Note: the PDK is modified. The flow below ran on ASAP7 with modified .lib files, in which the cells' delays, pin capacitances and power were randomly rescaled. The results are therefore not those of the original ASAP7. The other PDK files (.lef, .gds, wire RC) are unchanged.

### src/rtl/vga_sync_generator.sv
`default_nettype none
// ============================================================================
// Module      : vga_sync_generator
// Description : VGA raster timing (counters, syncs, video-active, line/frame
//               start pulses) advanced by a single-cycle pixel strobe.
// Revision    : 1.0 - initial release
// ============================================================================
module vga_sync_generator #(
  parameter int   H_ACTIVE = 640,
  parameter int   H_FP     = 16,
  parameter int   H_SYNC   = 96,
  parameter int   H_BP     = 48,
  parameter int   V_ACTIVE = 480,
  parameter int   V_FP     = 10,
  parameter int   V_SYNC   = 2,
  parameter int   V_BP     = 33,
  parameter logic SYNC_POL = 1'b0,
  parameter int   COORD_W  = 10
) (
  input  logic               systemClk,
  input  logic               rst,
  input  logic               pixelClk,
  output logic [COORD_W-1:0] hpos,
  output logic [COORD_W-1:0] vpos,
  output logic               hsync,
  output logic               vsync,
  output logic               videoActive,
  output logic               lineStart,
  output logic               frameStart
);

  localparam int H_TOTAL = H_ACTIVE + H_FP + H_SYNC + H_BP;
  localparam int V_TOTAL = V_ACTIVE + V_FP + V_SYNC + V_BP;

  localparam logic [COORD_W-1:0] C_ONE     = COORD_W'(1);
  localparam logic [COORD_W-1:0] C_H_FRONT = COORD_W'(H_ACTIVE);
  localparam logic [COORD_W-1:0] C_H_SYNC  = COORD_W'(H_ACTIVE + H_FP);
  localparam logic [COORD_W-1:0] C_H_BACK  = COORD_W'(H_ACTIVE + H_FP + H_SYNC);
  localparam logic [COORD_W-1:0] C_H_LAST  = COORD_W'(H_TOTAL - 1);
  localparam logic [COORD_W-1:0] C_V_FRONT = COORD_W'(V_ACTIVE);
  localparam logic [COORD_W-1:0] C_V_SYNC  = COORD_W'(V_ACTIVE + V_FP);
  localparam logic [COORD_W-1:0] C_V_BACK  = COORD_W'(V_ACTIVE + V_FP + V_SYNC);
  localparam logic [COORD_W-1:0] C_V_LAST  = COORD_W'(V_TOTAL - 1);

  typedef enum logic [1:0] {
    ST_VIS   = 2'd0,
    ST_FRONT = 2'd1,
    ST_SYNC  = 2'd2,
    ST_BACK  = 2'd3
  } region_e;

  region_e            hstate_q, hstate_d;
  region_e            vstate_q, vstate_d;
  logic [COORD_W-1:0] hpos_q, hpos_d;
  logic [COORD_W-1:0] vpos_q, vpos_d;
  logic               hsync_q, hsync_d;
  logic               vsync_q, vsync_d;
  logic               video_q, video_d;
  logic               line_start_q, line_start_d;
  logic               frame_start_q, frame_start_d;
  logic               h_wrap;
  logic               v_wrap;

  always_comb begin
    hpos_d        = hpos_q;
    vpos_d        = vpos_q;
    hstate_d      = hstate_q;
    vstate_d      = vstate_q;
    line_start_d  = 1'b0;
    frame_start_d = 1'b0;
    h_wrap        = (hpos_q == C_H_LAST);
    v_wrap        = (vpos_q == C_V_LAST);

    if (pixelClk) begin
      hpos_d = h_wrap ? '0 : hpos_q + C_ONE;
      case (hstate_q)
        ST_VIS:   if (hpos_d == C_H_FRONT) hstate_d = ST_FRONT;
        ST_FRONT: if (hpos_d == C_H_SYNC)  hstate_d = ST_SYNC;
        ST_SYNC:  if (hpos_d == C_H_BACK)  hstate_d = ST_BACK;
        default:  if (h_wrap)              hstate_d = ST_VIS;
      endcase

      // The vertical side moves only on the line wrap, keeping vsync line-aligned.
      if (h_wrap) begin
        vpos_d = v_wrap ? '0 : vpos_q + C_ONE;
        case (vstate_q)
          ST_VIS:   if (vpos_d == C_V_FRONT) vstate_d = ST_FRONT;
          ST_FRONT: if (vpos_d == C_V_SYNC)  vstate_d = ST_SYNC;
          ST_SYNC:  if (vpos_d == C_V_BACK)  vstate_d = ST_BACK;
          default:  if (v_wrap)              vstate_d = ST_VIS;
        endcase
      end

      line_start_d  = h_wrap;
      frame_start_d = h_wrap && v_wrap;
    end

    hsync_d = (hstate_d == ST_SYNC) ? SYNC_POL : ~SYNC_POL;
    vsync_d = (vstate_d == ST_SYNC) ? SYNC_POL : ~SYNC_POL;
    video_d = (hstate_d == ST_VIS) && (vstate_d == ST_VIS);
  end

  always_ff @(posedge systemClk) begin
    if (rst) begin
      hpos_q        <= '0;
      vpos_q        <= '0;
      hstate_q      <= ST_VIS;
      vstate_q      <= ST_VIS;
      hsync_q       <= ~SYNC_POL;
      vsync_q       <= ~SYNC_POL;
      video_q       <= 1'b1;
      line_start_q  <= 1'b0;
      frame_start_q <= 1'b0;
    end else begin
      hpos_q        <= hpos_d;
      vpos_q        <= vpos_d;
      hstate_q      <= hstate_d;
      vstate_q      <= vstate_d;
      hsync_q       <= hsync_d;
      vsync_q       <= vsync_d;
      video_q       <= video_d;
      line_start_q  <= line_start_d;
      frame_start_q <= frame_start_d;
    end
  end

  assign hpos        = hpos_q;
  assign vpos        = vpos_q;
  assign hsync       = hsync_q;
  assign vsync       = vsync_q;
  assign videoActive = video_q;
  assign lineStart   = line_start_q;
  assign frameStart  = frame_start_q;

endmodule
`default_nettype wire
### config.mk
export PLATFORM = asap7
export DESIGN_NAME = vga_sync_generator
export DESIGN_NICKNAME = d
export VERILOG_FILES = /design/src/rtl/vga_sync_generator.sv
export SDC_FILE = /design/constraint.sdc
export NUM_CORES = 1
export LEC_CHECK = 0
export BUFFER_PORTS_ARGS = -buffer_cell BUFx2_ASAP7_75t_R
export CAP_MARGIN = 20
export CORE_ASPECT_RATIO = 0.9
export CORE_UTILIZATION = 60
export CORNER = TC
export CTS_CLUSTER_SIZE = 28
export DETAILED_ROUTE_END_ITERATION = 8
export GPL_ROUTABILITY_DRIVEN = 0
export PLACE_DENSITY = 0.84
export SETUP_SLACK_MARGIN = 15.0
export SYNTH_ARGS = -nofsm -noshare
export SYNTH_HDL_FRONTEND = slang
export SYNTH_SLANG_ARGS = --single-unit
export TC_NLDM_LIB_FILES = /design/modified/asap7sc7p5t_AO_RVT_TT_nldm_211120.lib /design/modified/asap7sc7p5t_INVBUF_RVT_TT_nldm_220122.lib /design/modified/asap7sc7p5t_OA_RVT_TT_nldm_211120.lib /design/modified/asap7sc7p5t_SIMPLE_RVT_TT_nldm_211120.lib /design/modified/asap7sc7p5t_SEQ_RVT_TT_nldm_220123.lib
export TNS_END_PERCENT = 10
### constraint.sdc
# times in ps, capacitances in fF
create_clock -name systemClk -period 320 [get_ports systemClk]
set_clock_uncertainty 5 [all_clocks]
set_input_delay 64 -clock systemClk [delete_from_list [all_inputs] [get_ports systemClk]]
set_output_delay 64 -clock systemClk [all_outputs]
set_load 0.5 [all_outputs]
### asap7_excerpts/config.mk
# Some lines of asap7/config.mk
# The design's config.mk overrides what is set with ?=.
export DONT_USE_CELLS          = *x1p*_ASAP7* *xp*_ASAP7*
export DONT_USE_CELLS          += SDF* ICG*
export MIN_ROUTING_LAYER       ?= M2
export MIN_CLK_ROUTING_LAYER   ?= M4
export MAX_ROUTING_LAYER       ?= M7
### asap7_excerpts/tech.lef
# Some lines of asap7/lef/asap7_tech_1x_201209.lef
LAYER M1
  TYPE ROUTING ;
  DIRECTION VERTICAL ;
  PITCH 0.036 ;
  WIDTH 0.018 ;
END M1
LAYER M2
  TYPE ROUTING ;
  DIRECTION HORIZONTAL ;
  WIDTH 0.018 ;
  PITCH 0.045 0.036 ;
END M2
LAYER M3
  TYPE ROUTING ;
  DIRECTION VERTICAL ;
  PITCH 0.036 ;
  WIDTH 0.018 ;
END M3
LAYER M4
  TYPE ROUTING ;
  DIRECTION HORIZONTAL ;
  PITCH 0.048 ;
  WIDTH 0.024 ;
END M4
LAYER M5
  TYPE ROUTING ;
  DIRECTION VERTICAL ;
  PITCH 0.048 ;
  WIDTH 0.024 ;
END M5
LAYER M6
  TYPE ROUTING ;
  DIRECTION HORIZONTAL ;
  PITCH 0.064 ;
  WIDTH 0.032 ;
END M6
LAYER M7
  TYPE ROUTING ;
  DIRECTION VERTICAL ;
  PITCH 0.064 ;
  WIDTH 0.032 ;
  TYPE ROUTING ;
  DIRECTION VERTICAL ;
END M7
# Some lines of asap7/lef/asap7sc7p5t_28_R_1x_220121a.lef
SITE asap7sc7p5t
  CLASS CORE ;
  SIZE 0.054 BY 0.270 ;
END asap7sc7p5t
### asap7_excerpts/setRC.tcl
# Some lines of asap7/setRC.tcl
# kohm/um and fF/um, for estimates until the routed wires are extracted.
set_layer_rc -layer M2 -resistance 4.62311E-02 -capacitance 1.84542E-01
set_layer_rc -layer M3 -resistance 3.63251E-02 -capacitance 1.53955E-01
set_layer_rc -layer M4 -resistance 2.03083E-02 -capacitance 1.89434E-01
set_layer_rc -layer M5 -resistance 1.93005E-02 -capacitance 1.71593E-01
set_layer_rc -layer M6 -resistance 1.18619E-02 -capacitance 1.76146E-01
set_layer_rc -layer M7 -resistance 1.25311E-02 -capacitance 1.47030E-01
set_wire_rc -signal -resistance 3.23151E-02 -capacitance 1.73323E-01
set_wire_rc -clock -resistance 5.13971E-02 -capacitance 1.44549E-01
### asap7_excerpts/modified/cells.lib
/* Modified .lib (not the original ASAP7 values) */
/* Excerpt of the modified library that the flow read. It holds, for a selection of cell families,
   the type with the most instances after synthesis (run 1). Some cells of the worst setup path
   after layout (run 1) are included. Some of that path's arcs have their delay table, with only the
   index points near the path's slews and loads. Of an arc's conditions, only those that set its
   delay on the path are kept. The other tables are samples, cut to their first index points. Units
   and nominal conditions, the same in each file, are given once. Everything else is left out. */
/* /design/modified/asap7sc7p5t_AO_RVT_TT_nldm_211120.lib (modified) */
library (asap7sc7p5t_AO_RVT_TT_nldm_211120) {
  delay_model : table_lookup;
  capacitive_load_unit (1,ff);
  leakage_power_unit : "1pW";
  time_unit : "1ps";
  voltage_unit : "1V";
  nom_voltage : 0.7;
  lu_table_template (delay_template_7x7_x1) {
    variable_1 : input_net_transition;
    variable_2 : total_output_net_capacitance;
  }
  cell (AO21x1_ASAP7_75t_R) {
    area : 0.08748;
    leakage_power () {
      value : 175.933;
    }
    pin (Y) {
      direction : output;
      function : "(A1 * A2) + (B)";
    }
    pin (A1) {
      direction : input;
      capacitance : 0.43926;
    }
    pin (A2) {
      direction : input;
      capacitance : 0.450316;
    }
    pin (B) {
      direction : input;
      capacitance : 0.450882;
    }
  }
  cell (AO31x2_ASAP7_75t_R) {
    area : 0.23328;
    pin (Y) {
      direction : output;
      function : "(A1 * A2 * A3) + (B)";
      timing () {
        related_pin : "A3";
        timing_sense : positive_unate;
        timing_type : combinational;
        cell_rise (delay_template_7x7_x1) {
          index_1 ("10, 20");
          index_2 ("1.44, 2.88, 5.76");
          values ( \
            "16.4676, 19.1879, 23.8897", \
            "17.7674, 20.475, 25.1897" \
          );
        }
      }
    }
    pin (A1) {
      direction : input;
      capacitance : 0.874972;
    }
    pin (A2) {
      direction : input;
      capacitance : 0.814443;
    }
    pin (A3) {
      direction : input;
      capacitance : 0.806314;
    }
    pin (B) {
      direction : input;
      capacitance : 0.720302;
    }
  }
}
/* /design/modified/asap7sc7p5t_INVBUF_RVT_TT_nldm_220122.lib (modified) */
library (asap7sc7p5t_INVBUF_RVT_TT_nldm_211120) {
  lu_table_template (delay_template_7x7_x1) {
    variable_1 : input_net_transition;
    variable_2 : total_output_net_capacitance;
  }
  power_lut_template (power_template_7x7_x1) {
    variable_1 : input_transition_time;
    variable_2 : total_output_net_capacitance;
  }
  cell (BUFx2_ASAP7_75t_R) {
    area : 0.0729;
    leakage_power () {
      value : 207.368;
    }
    pin (Y) {
      direction : output;
      function : "A";
      timing () {
        related_pin : "A";
        timing_sense : positive_unate;
        timing_type : combinational;
        cell_rise (delay_template_7x7_x1) {
          index_1 ("5, 10, 20");
          index_2 ("1.44, 2.88, 5.76");
          values ( \
            "12.6829, 15.1661, 19.6407", \
            "14.0143, 16.4452, 21.0019", \
            "16.4337, 18.8811, 23.336" \
          );
        }
      }
    }
    pin (A) {
      direction : input;
      capacitance : 0.352624;
    }
  }
  cell (INVx1_ASAP7_75t_R) {
    area : 0.04374;
    leakage_power () {
      value : 38.8807;
    }
    pin (Y) {
      direction : output;
      function : "!A";
      timing () {
        related_pin : "A";
        timing_sense : negative_unate;
        timing_type : combinational;
        cell_rise (delay_template_7x7_x1) {
          index_1 ("5, 10, 20");
          index_2 ("0.72, 1.44, 2.88");
          values ( \
            "4.69686, 6.69205, 10.5913", \
            "5.91556, 7.89881, 11.7728", \
            "7.88338, 10.3826, 14.3919" \
          );
        }
      }
      internal_power () {
        related_pin : "A";
        rise_power (power_template_7x7_x1) {
          index_1 ("5, 10, 20");
          index_2 ("0.72, 1.44");
          values ( \
            "0.142244, 0.145966", \
            "0.135997, 0.139508", \
            "0.133807, 0.136027" \
          );
        }
      }
    }
    pin (A) {
      direction : input;
      capacitance : 0.421551;
    }
  }
}
/* /design/modified/asap7sc7p5t_OA_RVT_TT_nldm_211120.lib (modified) */
library (asap7sc7p5t_OA_RVT_TT_nldm_211120) {
  lu_table_template (delay_template_7x7_x1) {
    variable_1 : input_net_transition;
    variable_2 : total_output_net_capacitance;
  }
  cell (OA21x2_ASAP7_75t_R) {
    area : 0.10206;
    leakage_power () {
      value : 204.495;
    }
    pin (Y) {
      direction : output;
      function : "(A1 * B) + (A2 * B)";
    }
    pin (A1) {
      direction : input;
      capacitance : 0.366091;
    }
    pin (A2) {
      direction : input;
      capacitance : 0.386028;
    }
    pin (B) {
      direction : input;
      capacitance : 0.377952;
    }
  }
  cell (OA31x2_ASAP7_75t_R) {
    area : 0.2187;
    pin (Y) {
      direction : output;
      function : "(A1 * B1) + (A2 * B1) + (A3 * B1)";
      timing () {
        related_pin : "B1";
        timing_sense : positive_unate;
        timing_type : combinational;
        when : "(A1 * !A2 * !A3)";
        cell_rise (delay_template_7x7_x1) {
          index_1 ("10, 20, 40");
          index_2 ("1.44, 2.88, 5.76");
          values ( \
            "20.782, 23.6359, 28.4384", \
            "22.4635, 25.319, 30.1146", \
            "25.7352, 28.6038, 33.383" \
          );
        }
      }
    }
    pin (A1) {
      direction : input;
      capacitance : 0.581959;
    }
    pin (A2) {
      direction : input;
      capacitance : 0.584969;
    }
    pin (A3) {
      direction : input;
      capacitance : 0.702002;
    }
    pin (B1) {
      direction : input;
      capacitance : 0.331188;
    }
  }
}
/* /design/modified/asap7sc7p5t_SIMPLE_RVT_TT_nldm_211120.lib (modified) */
library (asap7sc7p5t_SIMPLE_RVT_TT_nldm_211120) {
  lu_table_template (delay_template_7x7_x1) {
    variable_1 : input_net_transition;
    variable_2 : total_output_net_capacitance;
  }
  power_lut_template (power_template_7x7_x1) {
    variable_1 : input_transition_time;
    variable_2 : total_output_net_capacitance;
  }
  cell (AND3x1_ASAP7_75t_R) {
    area : 0.08748;
    leakage_power () {
      value : 142.072;
    }
    pin (Y) {
      direction : output;
      function : "(A * B * C)";
      timing () {
        related_pin : "A";
        timing_sense : positive_unate;
        timing_type : combinational;
        cell_rise (delay_template_7x7_x1) {
          index_1 ("10, 20, 40");
          index_2 ("0.72, 1.44");
          values ( \
            "23.663, 27.5693", \
            "26.5864, 30.3804", \
            "31.5568, 35.4647" \
          );
        }
      }
      internal_power () {
        related_pin : "C";
        rise_power (power_template_7x7_x1) {
          index_1 ("5, 10");
          index_2 ("0.72, 1.44");
          values ( \
            "0.12211, 0.127437", \
            "0.118095, 0.123177" \
          );
        }
      }
    }
    pin (A) {
      direction : input;
      capacitance : 0.448214;
    }
    pin (B) {
      direction : input;
      capacitance : 0.420291;
    }
    pin (C) {
      direction : input;
      capacitance : 0.41974;
    }
  }
  cell (NAND2x1_ASAP7_75t_R) {
    area : 0.08748;
    leakage_power () {
      value : 147.802;
    }
    pin (Y) {
      direction : output;
      function : "(!A) + (!B)";
      timing () {
        related_pin : "A";
        timing_sense : negative_unate;
        timing_type : combinational;
        cell_rise (delay_template_7x7_x1) {
          index_1 ("5, 10");
          index_2 ("0.72, 1.44, 2.88");
          values ( \
            "8.92431, 11.4735, 16.4456", \
            "10.3995, 13.0324, 17.9879" \
          );
        }
      }
    }
    pin (A) {
      direction : input;
      capacitance : 0.712932;
    }
    pin (B) {
      direction : input;
      capacitance : 0.713038;
    }
  }
  cell (NOR2x1_ASAP7_75t_R) {
    area : 0.08748;
    leakage_power () {
      value : 64.009;
    }
    pin (Y) {
      direction : output;
      function : "(!A * !B)";
      timing () {
        related_pin : "A";
        timing_sense : negative_unate;
        timing_type : combinational;
        cell_rise (delay_template_7x7_x1) {
          index_1 ("5, 10");
          index_2 ("0.72, 1.44");
          values ( \
            "5.98252, 7.79102", \
            "6.95173, 8.77451" \
          );
        }
      }
    }
    pin (A) {
      direction : input;
      capacitance : 0.901224;
    }
    pin (B) {
      direction : input;
      capacitance : 0.915462;
    }
  }
  cell (OR4x1_ASAP7_75t_R) {
    area : 0.10206;
    leakage_power () {
      value : 110.145;
    }
    pin (Y) {
      direction : output;
      function : "(A) + (B) + (C) + (D)";
    }
    pin (A) {
      direction : input;
      capacitance : 0.590213;
    }
    pin (B) {
      direction : input;
      capacitance : 0.546336;
    }
    pin (C) {
      direction : input;
      capacitance : 0.542299;
    }
    pin (D) {
      direction : input;
      capacitance : 0.56156;
    }
  }
  cell (OR5x1_ASAP7_75t_R) {
    area : 0.11664;
    pin (Y) {
      direction : output;
      function : "(A) + (B) + (C) + (D) + (E)";
      timing () {
        related_pin : "E";
        timing_sense : positive_unate;
        timing_type : combinational;
        cell_fall (delay_template_7x7_x1) {
          index_1 ("20, 40, 80, 160");
          index_2 ("1.44, 2.88");
          values ( \
            "41.2939, 46.9722", \
            "43.8245, 49.4947", \
            "47.6708, 53.4203", \
            "52.692, 58.6126" \
          );
        }
      }
    }
    pin (A) {
      direction : input;
      capacitance : 0.511494;
    }
    pin (B) {
      direction : input;
      capacitance : 0.46497;
    }
    pin (C) {
      direction : input;
      capacitance : 0.463326;
    }
    pin (D) {
      direction : input;
      capacitance : 0.46395;
    }
    pin (E) {
      direction : input;
      capacitance : 0.500885;
    }
  }
  cell (XNOR2x2_ASAP7_75t_R) {
    area : 0.16038;
    leakage_power () {
      value : 373.728;
    }
    pin (Y) {
      direction : output;
      function : "(A * B) + (!A * !B)";
      timing () {
        related_pin : "A";
        timing_sense : positive_unate;
        timing_type : combinational;
        when : "B";
        cell_rise (delay_template_7x7_x1) {
          index_1 ("5, 10, 20");
          index_2 ("1.44, 2.88");
          values ( \
            "16.3112, 19.0639", \
            "17.1712, 19.9236", \
            "18.8458, 21.589" \
          );
        }
      }
    }
    pin (A) {
      direction : input;
      capacitance : 0.943475;
    }
    pin (B) {
      direction : input;
      capacitance : 0.912138;
    }
  }
}
/* /design/modified/asap7sc7p5t_SEQ_RVT_TT_nldm_220123.lib (modified) */
library (asap7sc7p5t_SEQ_RVT_TT_nldm_220123) {
  lu_table_template (delay_template_7x7) {
    variable_1 : input_net_transition;
    variable_2 : total_output_net_capacitance;
  }
  power_lut_template (passive_power_template_7x1) {
    variable_1 : input_transition_time;
  }
  cell (DFFHQNx1_ASAP7_75t_R) {
    area : 0.2916;
    leakage_power () {
      value : 259.603;
    }
    pin (QN) {
      direction : output;
      function : "IQN";
      timing () {
        related_pin : "CLK";
        timing_sense : non_unate;
        timing_type : rising_edge;
        cell_fall (delay_template_7x7) {
          index_1 ("10, 20");
          index_2 ("5.76, 11.52");
          values ( \
            "46.0592, 59.0539", \
            "48.122, 61.1212" \
          );
        }
      }
    }
    pin (CLK) {
      direction : input;
      capacitance : 0.360799;
      internal_power () {
        when : "(!D * !QN)";
        fall_power (passive_power_template_7x1) {
          index_1 ("5, 10");
          values ( \
            "0.895186, 0.889832" \
          );
        }
      }
    }
    pin (D) {
      direction : input;
      capacitance : 0.424705;
    }
    ff (IQN,IQNN) {
      clocked_on : "CLK";
      next_state : "!D";
    }
  }
}
# results with the modified .lib
Use of the excerpt's cells after synthesis (run 1) --
Instances and area:
- INVx1 | number 30, total area 1.312 um2
- DFFHQNx1 | number 29, total area 8.456 um2
- BUFx2 | number 15, total area 1.094 um2
- AND3x1 | number 13, total area 1.137 um2
- NAND2x1 | number 13, total area 1.137 um2
- OA21x2 | number 11, total area 1.123 um2
- OR4x1 | number 10, total area 1.021 um2
- NOR2x1 | number 10, total area 0.875 um2
- AO21x1 | number 8, total area 0.700 um2
- OR5x1 | number 7, total area 0.816 um2
- XNOR2x2 | number 5, total area 0.802 um2
- OA31x2 | number 2, total area 0.437 um2
- AO31x2 | number 1, total area 0.233 um2
- other types (18) | number 57, total area 6.342 um2
- total | number 211, total area 25.486 um2

Slew, load and delay along the final worst setup path (run 1) --
With extracted wires. A load is pins plus wire; the timer also models wire resistance, so a delay can differ from the table's value at that load.
Launch: kind reg-to-reg, launch clock arrival 32.4 ps
Arcs:
- DFFHQNx1 | timing arc CLK -> QN, edges rise -> fall, input wire delay 0.0 ps, input slew 18.7 ps, load capacitance 9.10 fF, arc delay 55.1 ps, arrival at the output 87.5 ps
- OR5x1 | timing arc E -> Y, edges fall -> fall, input wire delay 0.5 ps, input slew 49.4 ps, load capacitance 2.42 fF, arc delay 48.5 ps, arrival at the output 136.5 ps
- OR5x1 | timing arc E -> Y, edges fall -> fall, input wire delay 0.2 ps, input slew 22.8 ps, load capacitance 2.49 fF, arc delay 45.7 ps, arrival at the output 182.4 ps
- OAI21x1 | timing arc A1 -> Y, edges fall -> rise, input wire delay 0.2 ps, input slew 23.1 ps, load capacitance 0.39 fF, arc delay 10.1 ps, arrival at the output 192.7 ps
- OA31x2 | timing arc B1 -> Y, edges rise -> rise, input wire delay 0.0 ps, input slew 10.7 ps, load capacitance 1.59 fF, arc delay 21.2 ps, arrival at the output 213.9 ps
- AND3x1 | timing arc A -> Y, edges rise -> rise, input wire delay 0.1 ps, input slew 10.0 ps, load capacitance 0.89 fF, arc delay 24.6 ps, arrival at the output 238.6 ps
- AO31x2 | timing arc A3 -> Y, edges rise -> rise, input wire delay 0.1 ps, input slew 14.5 ps, load capacitance 0.49 fF, arc delay 15.3 ps, arrival at the output 253.9 ps
At the end point: data arrival time 253.9 ps, required time 338.7 ps, setup slack 84.8 ps

# results with the modified .lib
==> metrics.md, run 1 <==
| Metric | Value |
|---|---|
| Busiest layer in global routing | `M2` |
| Max VDD drop | `0.00302 V` |
| Clock transition at the registers of the reported paths | `19 ps` |
| Largest net degree at the start of global routing | `18` |
| Root buf cell | `BUFx2` |
| Beginning of the worst hold path | `vpos[3]$_SDFFE_PP0P_` |
| Compound-cell area share of the yosys netlist | `17.6%` |
| Worst Setup Path Type | `flop to flop` |
| Number of library cell types mapped by synthesis | `31` |
| Total power density per cell area | `8580 nW/um^2` |
| Highest net fanout along the worst path | `11` |
| Post-synthesis xor/xnor area fraction | `4.52%` |
| Proportion of layout cells with a drive suffix above 1 | `31.4%` |
| Width of the die | `8.87 um` |
| Most common library cell in the layout ignoring fill and taps | `BUFx2` |
| Post-Synthesis Mean Instance Area | `0.121 um^2` |
| Fin. max-slew vios | `0` |
| Worst Hold Path Cells | `2` |
| Reg area | `8.46 um^2` |
| Wire length per cell | `1.59 um` |
| Clock tree from TritonCTS | `built` |
| TNS Setup | `0 ps` |
| CP cell instances | `OR5x1 > OR5x1 > OAI21x1 > OA31x2 > AND3x1 > AO31x2` |
| Result of the run | `completed` |
| Minimum period implied by the final worst setup slack | `235 ps` |
| DIE AREA | `72.6 um^2` |
| Sequential area share after synthesis | `33.2%` |
| Boundary pin count | `28` |
| Area occupied by multi-input gates | `14.1 um^2` |
| Yosys Warn Count | `1` |
| Core Rows | `22` |
| Combinational family with the most area after synthesis | `simple AND/OR/NAND/NOR gates` |
| Cell internal pwr | `0.206 mW` |
| Iteration count of the initial detailed-routing pass | `2` |
| Final Hold Fails | `0` |
| Worst reg-to-reg setup slack | `85 ps` |
| #FFs+latches synth | `29` |
| Most common cell type on the critical path | `OR5x1` |
| Synthesized instance count | `211` |
| Post-placement cell area | `27.2 um^2` |
| Number of routed nets with antenna violations | `0` |
| Max Root-Sink Buffers | `2` |
| Adder-cell area share of the yosys netlist | `0%` |
| Post-synth design cell area | `25.5 um^2` |
| H-tree level count | `2` |
| Number of DRC violations after detailed routing | `0` |
| Global-route track usage on M2 | `18.8%` |
| M4 track demand over resource in global routing | `2.87%` |
| Synth top area cells | `DFFHQNx1, INVx1, AND3x1` |
| Share of power burned in the clock network | `25.7%` |
| Net switching component of the power | `0.0326 mW` |
| # resized after CTS | `0` |
| Critical path data arrival time | `254 ps` |
| Mapped Nets | `214` |
| Antenna diode instance count | `0` |
| Start of the worst register-to-register path | `hpos[4]$_SDFFE_PP0P_` |
| End-of-flow core utilization | `68.7%` |
| Max-cap violations | `0` |
| Insertion delay of the later-clocked pin in the worst-skew pair | `33 ps` |
| Cell taking the most area after synthesis | `DFFHQNx1` |
| Number of buffers created by CTS | `5` |
| Final worst path period share | `73.5%` |
| Max-slew headroom | `79.5%` |
| Lkg Pwr | `34.4 nW` |
| Final non-filler cell area | `27.8 um^2` |
| Switching part of the total | `13.7%` |
| Cts-stage hold buffer count | `0` |
| Port buffer count | `27` |
| Critical Path Start Type | `flop` |
| Post-synthesis to final-layout area growth | `8.92%` |
| Via total after detailed routing | `1847` |
| Total setup buffers inserted after CTS | `0` |
| Fraction of the mapped netlist area in simple logic gates | `33.2%` |
| Starting density of the core | `63.1%` |
| Final setup violation count | `0` |
| Global-route wire length before repair | `712 um` |
| Number of DRC markers after the initial detailed-route iteration | `35` |
| Hold EP | `vpos[3]$_SDFFE_PP0P_` |
| Depth of the most critical reg-to-reg path | `6` |
| Via count of the first global-routing pass | `1666` |
| Largest stage delay, worst path | `55 ps` |
| Critical R2R Capture | `videoActive$_SDFF_PP1_` |
| Most used cells in the layout excluding fill and tap cells | `BUFx2, INVx1, DFFHQNx1` |
| GRT Util Overall | `7.62%` |
| Via-to-Cell Ratio | `6.84` |
| Crit path capture type | `flop` |
| Comb power frac | `2.9%` |
| RSZ-0062 raised after global routing | `no` |
| Total Nets Final | `229` |
| Routed wire length | `428 um` |
| Synth top area share | `33.2%` |
| Final global-route overflow total | `0` |
| Fill cell count | `238` |
| Class of the most critical hold timing path | `flop to flop` |
| Data required time at the worst endpoint | `339 ps` |
| Number of sinks handled by clock tree synthesis | `29` |
| Die Ht | `8.18 um` |
| Critical-path cell with the highest stage delay | `DFFHQNx1` |
| M3 track utilization from global routing | `13.3%` |
| Part of the total power dissipated in sequential elements | `71.4%` |
| Highest clock rate | `4.25 GHz` |
| Worst Max-Slew Pin Slew | `65.6 ps` |
| Detail Placement HPWL | `321 um` |
| Core Region | `40.4 um^2` |
## stage by stage
step / hold slack [ps] / std cells / setup WS [ps] / power, mW
global route: 43.2 / 270 / 79.9 / 0.242
global placement: 41.8 / 263 / 81.2 / 0.183
finish: 41.4 / 270 / 84.8 / 0.238
floorplan: 38.5 / 211 / 88.9 / 0.182
detailed placement: 41.0 / 263 / 79.0 / 0.183
CTS: 41.5 / 270 / 86.8 / 0.239
## area by class of cell
class	count	area share (%)
Multi-Input combinational cell	132	50.8
Timing Repair Buffer	27	7.09
Sequential cell	29	30.5
Clock buffer	7	2.10
Tap cell	44	4.62
Inverter	31	4.94
## synthesized netlist by cell type (all sizes together)
cell type / instances
NOR2: 10
XNOR2: 7
AND5: 3
NOR3: 1
INV: 31
AOI21: 6
AND2: 10
NAND2: 13
OA21: 11
NAND3: 2
OR4: 10
AO31: 1
OAI21: 6
DFFHQN: 29
OA211: 2
AND3: 14
AO21: 8
OR5: 7
OR3: 10
OR2: 4
BUF: 19
OA31: 2
AND4: 3
AOI211: 2
## registers in the layout, summed over array words and instances (netlist names)
register,flops
hpos,10
vpos,10
hstate_q,2
vstate_q,2
frameStart,1
hsync,1
lineStart,1
videoActive,1
vsync,1
## how the worst max path moves through the flow
stage | to | start | slack, ps
final | videoActive$_SDFF_PP1_ | hpos[4]$_SDFFE_PP0P_ | 85
after global routing | videoActive$_SDFF_PP1_ | hpos[4]$_SDFFE_PP0P_ | 80
after CTS | videoActive$_SDFF_PP1_ | hpos[4]$_SDFFE_PP0P_ | 87
after detailed placement | vpos[6]$_SDFFE_PP0P_ | pixelClk | 79
after global placement | vpos[6]$_SDFFE_PP0P_ | pixelClk | 81
after floorplan | vpos[6]$_SDFFE_PP0P_ | pixelClk | 89
## power by group through the flow
| stage | clock [mW] | sequential [mW] | combinational (mW) |
|---|---|---|---|
| floorplan | 0 | 0.175 | 0.00706 |
| global placement | 0 | 0.176 | 0.00689 |
| detailed placement | 0 | 0.176 | 0.00699 |
| CTS | 0.0615 | 0.170 | 0.00698 |
| global route | 0.0651 | 0.170 | 0.00731 |
| finish | 0.0611 | 0.170 | 0.00688 |
## metal layers
metal / wire, um / up-vias
M5: 13 / 0
M7: 0 / -
M6: 0 / 0
M1: - / 735
M3: 189 / 135
M2: 178 / 954
M4: 47 / 23
## kinds of logic after synthesis
kind of cell | after synthesis
buf+inv | 50
compound gates | 38
simple gates | 87
flops | 29
xor+xnor | 7
## critical path: cells and delay by family (launching register included)
kind | cells | cell delay (ps)
and+or+nand+nor | 3 | 119
DFF | 1 | 55
AOI/OAI and AO/OA | 3 | 47
(Power assumes the default switching activity.)
==> inputs of run 2 (changes only) <==
- ABC_AREA: not set -> 1
- CORE_UTILIZATION: 60 -> 53
- PLACE_DENSITY: 0.84 -> 0.78
- clock period: 320 -> 215 ps (I/O delays scaled with it)
# results with the modified .lib
==> run 2 against run 1 <==
  * Sequential power up 54%
  * Via count rose by 9.7%
  * Worst setup slack worse by 60 ps
  * Combinational power rose to 5.9 times the previous value
  * Final cell count increased by 25%
  * Largest power group unchanged
  * Routed wire length grew 16%
  * Sequential cell count unchanged
  * First-iteration DRC count shrank 31%
  * Critical path depth increased by 8
==> metrics.md, run 2 <==
| Metric | Value |
|---|---|
| Top cells by instance count after synthesis | `INVx1, NOR2x1, DFFHQNx1 (was INVx1, DFFHQNx1, BUFx2)` |
| Comb power frac | `10.1% (was 2.9%)` |
| Iteration count of the initial detailed-routing pass | `2 (unchanged)` |
| Synthesized instance count | `269 (was 211)` |
| Most used cells in the layout excluding fill and tap cells | `INVx1, NOR2x1, BUFx2 (was BUFx2, INVx1, DFFHQNx1)` |
| Global-route wire length before repair | `811 um (was 712 um)` |
| Most common cell type on the critical path | `OAI21x1 (was OR5x1)` |
| Class of the most critical hold timing path | `primary input to flop (was flop to flop)` |
| Highest net fanout along the worst path | `7 (was 11)` |
| Synth top area share | `26.6% (was 33.2%)` |
| Share of power burned in the clock network | `25.0% (was 25.7%)` |
| Via total after detailed routing | `2026 (was 1847)` |
| Detail Placement HPWL | `399 um (was 321 um)` |
| Core Rows | `26 (was 22)` |
| Total setup buffers inserted after CTS | `0 (unchanged)` |
| Cell internal pwr | `0.337 mW (was 0.206 mW)` |
| Number of sinks handled by clock tree synthesis | `29 (unchanged)` |
| Result of the run | `completed (unchanged)` |
| Clock transition at the registers of the reported paths | `18 ps (was 19 ps)` |
| Boundary pin count | `28 (unchanged)` |
| Number of library cell types mapped by synthesis | `32 (was 31)` |
| Synth Flop Type | `DFFHQNx1 (unchanged)` |
| Root buf cell | `BUFx2 (unchanged)` |
| Compound-cell area share of the yosys netlist | `18.5% (was 17.6%)` |
| Switching part of the total | `16.3% (was 13.7%)` |
| Cell taking the most area after synthesis | `DFFHQNx1 (unchanged)` |
| Fraction of the mapped netlist area in simple logic gates | `37.2% (was 33.2%)` |
| Via count of the first global-routing pass | `1880 (was 1666)` |
| Minimum period implied by the final worst setup slack | `191 ps (was 235 ps)` |
| #FFs+latches synth | `29 (unchanged)` |
| Data required time at the worst endpoint | `235 ps (was 339 ps)` |
| Post-route worst hold slack | `29.6 ps (was 41.4 ps)` |
| Final global-route overflow total | `0 (unchanged)` |
| Largest net degree at the start of global routing | `16 (was 18)` |
| Antenna diode instance count | `0 (unchanged)` |
| Lkg Pwr | `36.6 nW (was 34.4 nW)` |
| Number of DRC markers after the initial detailed-route iteration | `24 (was 35)` |
| Part of the total power dissipated in sequential elements | `64.9% (was 71.4%)` |
| Max-slew headroom | `85.0% (was 79.5%)` |
| Post-Synthesis Mean Instance Area | `0.118 um^2 (was 0.121 um^2)` |
| Insertion delay of the later-clocked pin in the worst-skew pair | `33 ps (about the same)` |
| Worst reg-to-reg setup slack | `24 ps (was 85 ps)` |
| Highest clock rate | `5.25 GHz (was 4.25 GHz)` |
| Number of buffers created by CTS | `5 (unchanged)` |
| Number of routed nets with antenna violations | `0 (unchanged)` |
| Sequential area share after synthesis | `26.6% (was 33.2%)` |
| Post-synthesis to final-layout area growth | `7.62% (was 8.92%)` |
| Crit path capture type | `flop (unchanged)` |
| Port buffer count | `27 (unchanged)` |
| Fraction of registers with async set/reset | `0% (unchanged)` |
| TNS Setup | `0 ps (unchanged)` |
| DIE AREA | `95.0 um^2 (was 72.6 um^2)` |
| GRT Util Overall | `6.74% (was 7.62%)` |
| Max VDD drop | `0.00257 V (was 0.00302 V)` |
| Die Ht | `9.35 um (was 8.18 um)` |
| Post-synthesis xor/xnor area fraction | `2.02% (was 4.52%)` |
| Max Root-Sink Buffers | `2 (unchanged)` |
| Final Hold Fails | `0 (unchanged)` |
| H-tree level count | `2 (unchanged)` |
| End-of-flow core utilization | `60.2% (was 68.7%)` |
| Width of the die | `10.2 um (was 8.87 um)` |
| Core Region | `56.9 um^2 (was 40.4 um^2)` |
| Post-synth design cell area | `31.8 um^2 (was 25.5 um^2)` |
| Total power density per cell area | `11800 nW/um^2 (was 8580 nW/um^2)` |
| Number of DRC violations after detailed routing | `0 (unchanged)` |
| Worst Setup Path Type | `flop to flop (unchanged)` |
| Critical-path cell with the highest stage delay | `DFFHQNx1 (unchanged)` |
| Cell family contributing the most delay on the critical path | `simple AND/OR/NAND/NOR gates (unchanged)` |
| Routed wire length | `495 um (was 428 um)` |
| Worst Max-Slew Pin Slew | `48.1 ps (was 65.6 ps)` |
| Via-to-Cell Ratio | `6.01 (was 6.84)` |
| Yosys Warn Count | `1 (unchanged)` |
| Critical path data arrival time | `211 ps (was 254 ps)` |
| Most frequently used cell type in the post-synthesis netlist | `INVx1 (unchanged)` |
| Final worst path period share | `88.6% (was 73.5%)` |
| Total Nets Final | `287 (was 229)` |
| Combinational family with the most area after synthesis | `simple AND/OR/NAND/NOR gates (unchanged)` |
| Mapped Nets | `272 (was 214)` |
| Largest stage delay, worst path | `51 ps (was 55 ps)` |
| Cts-stage hold buffer count | `0 (unchanged)` |
| Synth top area cells | `DFFHQNx1, NOR2x1, NAND2x1 (was DFFHQNx1, INVx1, AND3x1)` |
| Critical Path Start Type | `flop (unchanged)` |
| RSZ-0062 raised after global routing | `no (unchanged)` |
| Wire length per cell | `1.47 um (was 1.59 um)` |
| Starting density of the core | `55.9% (was 63.1%)` |
| Max-cap violations | `0 (unchanged)` |
| Net switching component of the power | `0.0659 mW (was 0.0326 mW)` |
| # resized after CTS | `0 (unchanged)` |
| Most common library cell in the layout ignoring fill and taps | `INVx1 (was BUFx2)` |
| Adder-cell area share of the yosys netlist | `0% (unchanged)` |
| Final setup violation count | `0 (unchanged)` |
| Clock tree from TritonCTS | `built (unchanged)` |
| Crit path buffers/inverters | `3 (was 0)` |
| Fin. max-slew vios | `0 (unchanged)` |
| Proportion of layout cells with a drive suffix above 1 | `33.0% (was 31.4%)` |
| CP cell instances | `NOR2x2 > NAND2x2 > NOR2x2 > INVx2 > NOR2x1 > INVx2 > NOR2x1 > OAI21x1 > NOR3x1 > OAI21x1 > OAI21x1 > NOR2x1 > INVx1 > OAI21x1 (was OR5x1 > OR5x1 > OAI21x1 > OA31x2 > AND3x1 > AO31x2)` |
## run 2: metal layers
metal	share of wire (%)	GRT usage (%)	vias up	wire length, um
M7	0	0	-	0
M6	0	0	0	0
M2	43	15.8	1068	215
M5	2.8	2.19	0	14
M4	7.9	2.68	21	39
M1	-	-	844	-
M3	45	12.3	93	225
## run 2: logic make-up (layout without fill, tap and decap cells)
| group | after synthesis | count (layout) |
|---|---|---|
| AOI/OAI and AO/OA | 52 | 52 |
| xor gates and xnor gates | 4 | 4 |
| buffers and inverters | 77 | 93 |
| DFF | 29 | 29 |
| and+or+nand+nor | 107 | 107 |
## run 2: layout make-up
type,instances,area (um^2)
clock buffer,8,0.671
fill,303,22.7
multi-input combinational,163,18.3
sequential,29,8.47
timing repair buffer,31,2.55
tap,52,1.52
inverter,54,2.65
## run 2: power by group through the flow
| stage | logic [mW] | clock network [mW] | registers (mW) |
|---|---|---|---|
| finish | 0.0408 | 0.101 | 0.262 |
| detailed placement | 0.0411 | 0 | 0.270 |
| floorplan | 0.0380 | 0 | 0.268 |
| CTS | 0.0411 | 0.103 | 0.262 |
| global route | 0.0429 | 0.106 | 0.261 |
| global placement | 0.0407 | 0 | 0.270 |
## run 2: per-stage QoR
| step | setup slack, ps | total power [mW] | area (um^2) | std cells |
|---|---|---|---|---|
| 2_1_floorplan | 37.4 | 0.306 | 31.8 | 269 |
| 3_3_place_gp | 23.2 | 0.311 | 33.5 | 329 |
| 3_5_place_dp | 19.8 | 0.311 | 33.5 | 329 |
| 4_1_cts | 22.3 | 0.405 | 34.2 | 337 |
| 5_1_grt | 15.4 | 0.411 | 34.2 | 337 |
| 6_report | 24.4 | 0.403 | 34.2 | 337 |
## run 2: worst reg2reg max path: stages, from the launching register on
cell and delay [ps]:
DFFHQNx1 51, NOR2x2 14, NAND2x2 12, NOR2x2 9
INVx2 5, NOR2x1 5, INVx2 6, NOR2x1 8
OAI21x1 17, NOR3x1 12, OAI21x1 14, OAI21x1 10
NOR2x1 6, INVx1 4, OAI21x1 7
## run 2: worst paths after layout
path	startpoint	endpoint	depth (start not counted)
max	vpos[1]$_SDFFE_PP0P_	videoActive$_SDFF_PP1_	14
min	pixelClk	hpos[6]$_SDFFE_PP0P_	3
max reg2reg	vpos[1]$_SDFFE_PP0P_	videoActive$_SDFF_PP1_	14
min reg2reg	vpos[5]$_SDFFE_PP0P_	vpos[5]$_SDFFE_PP0P_	1
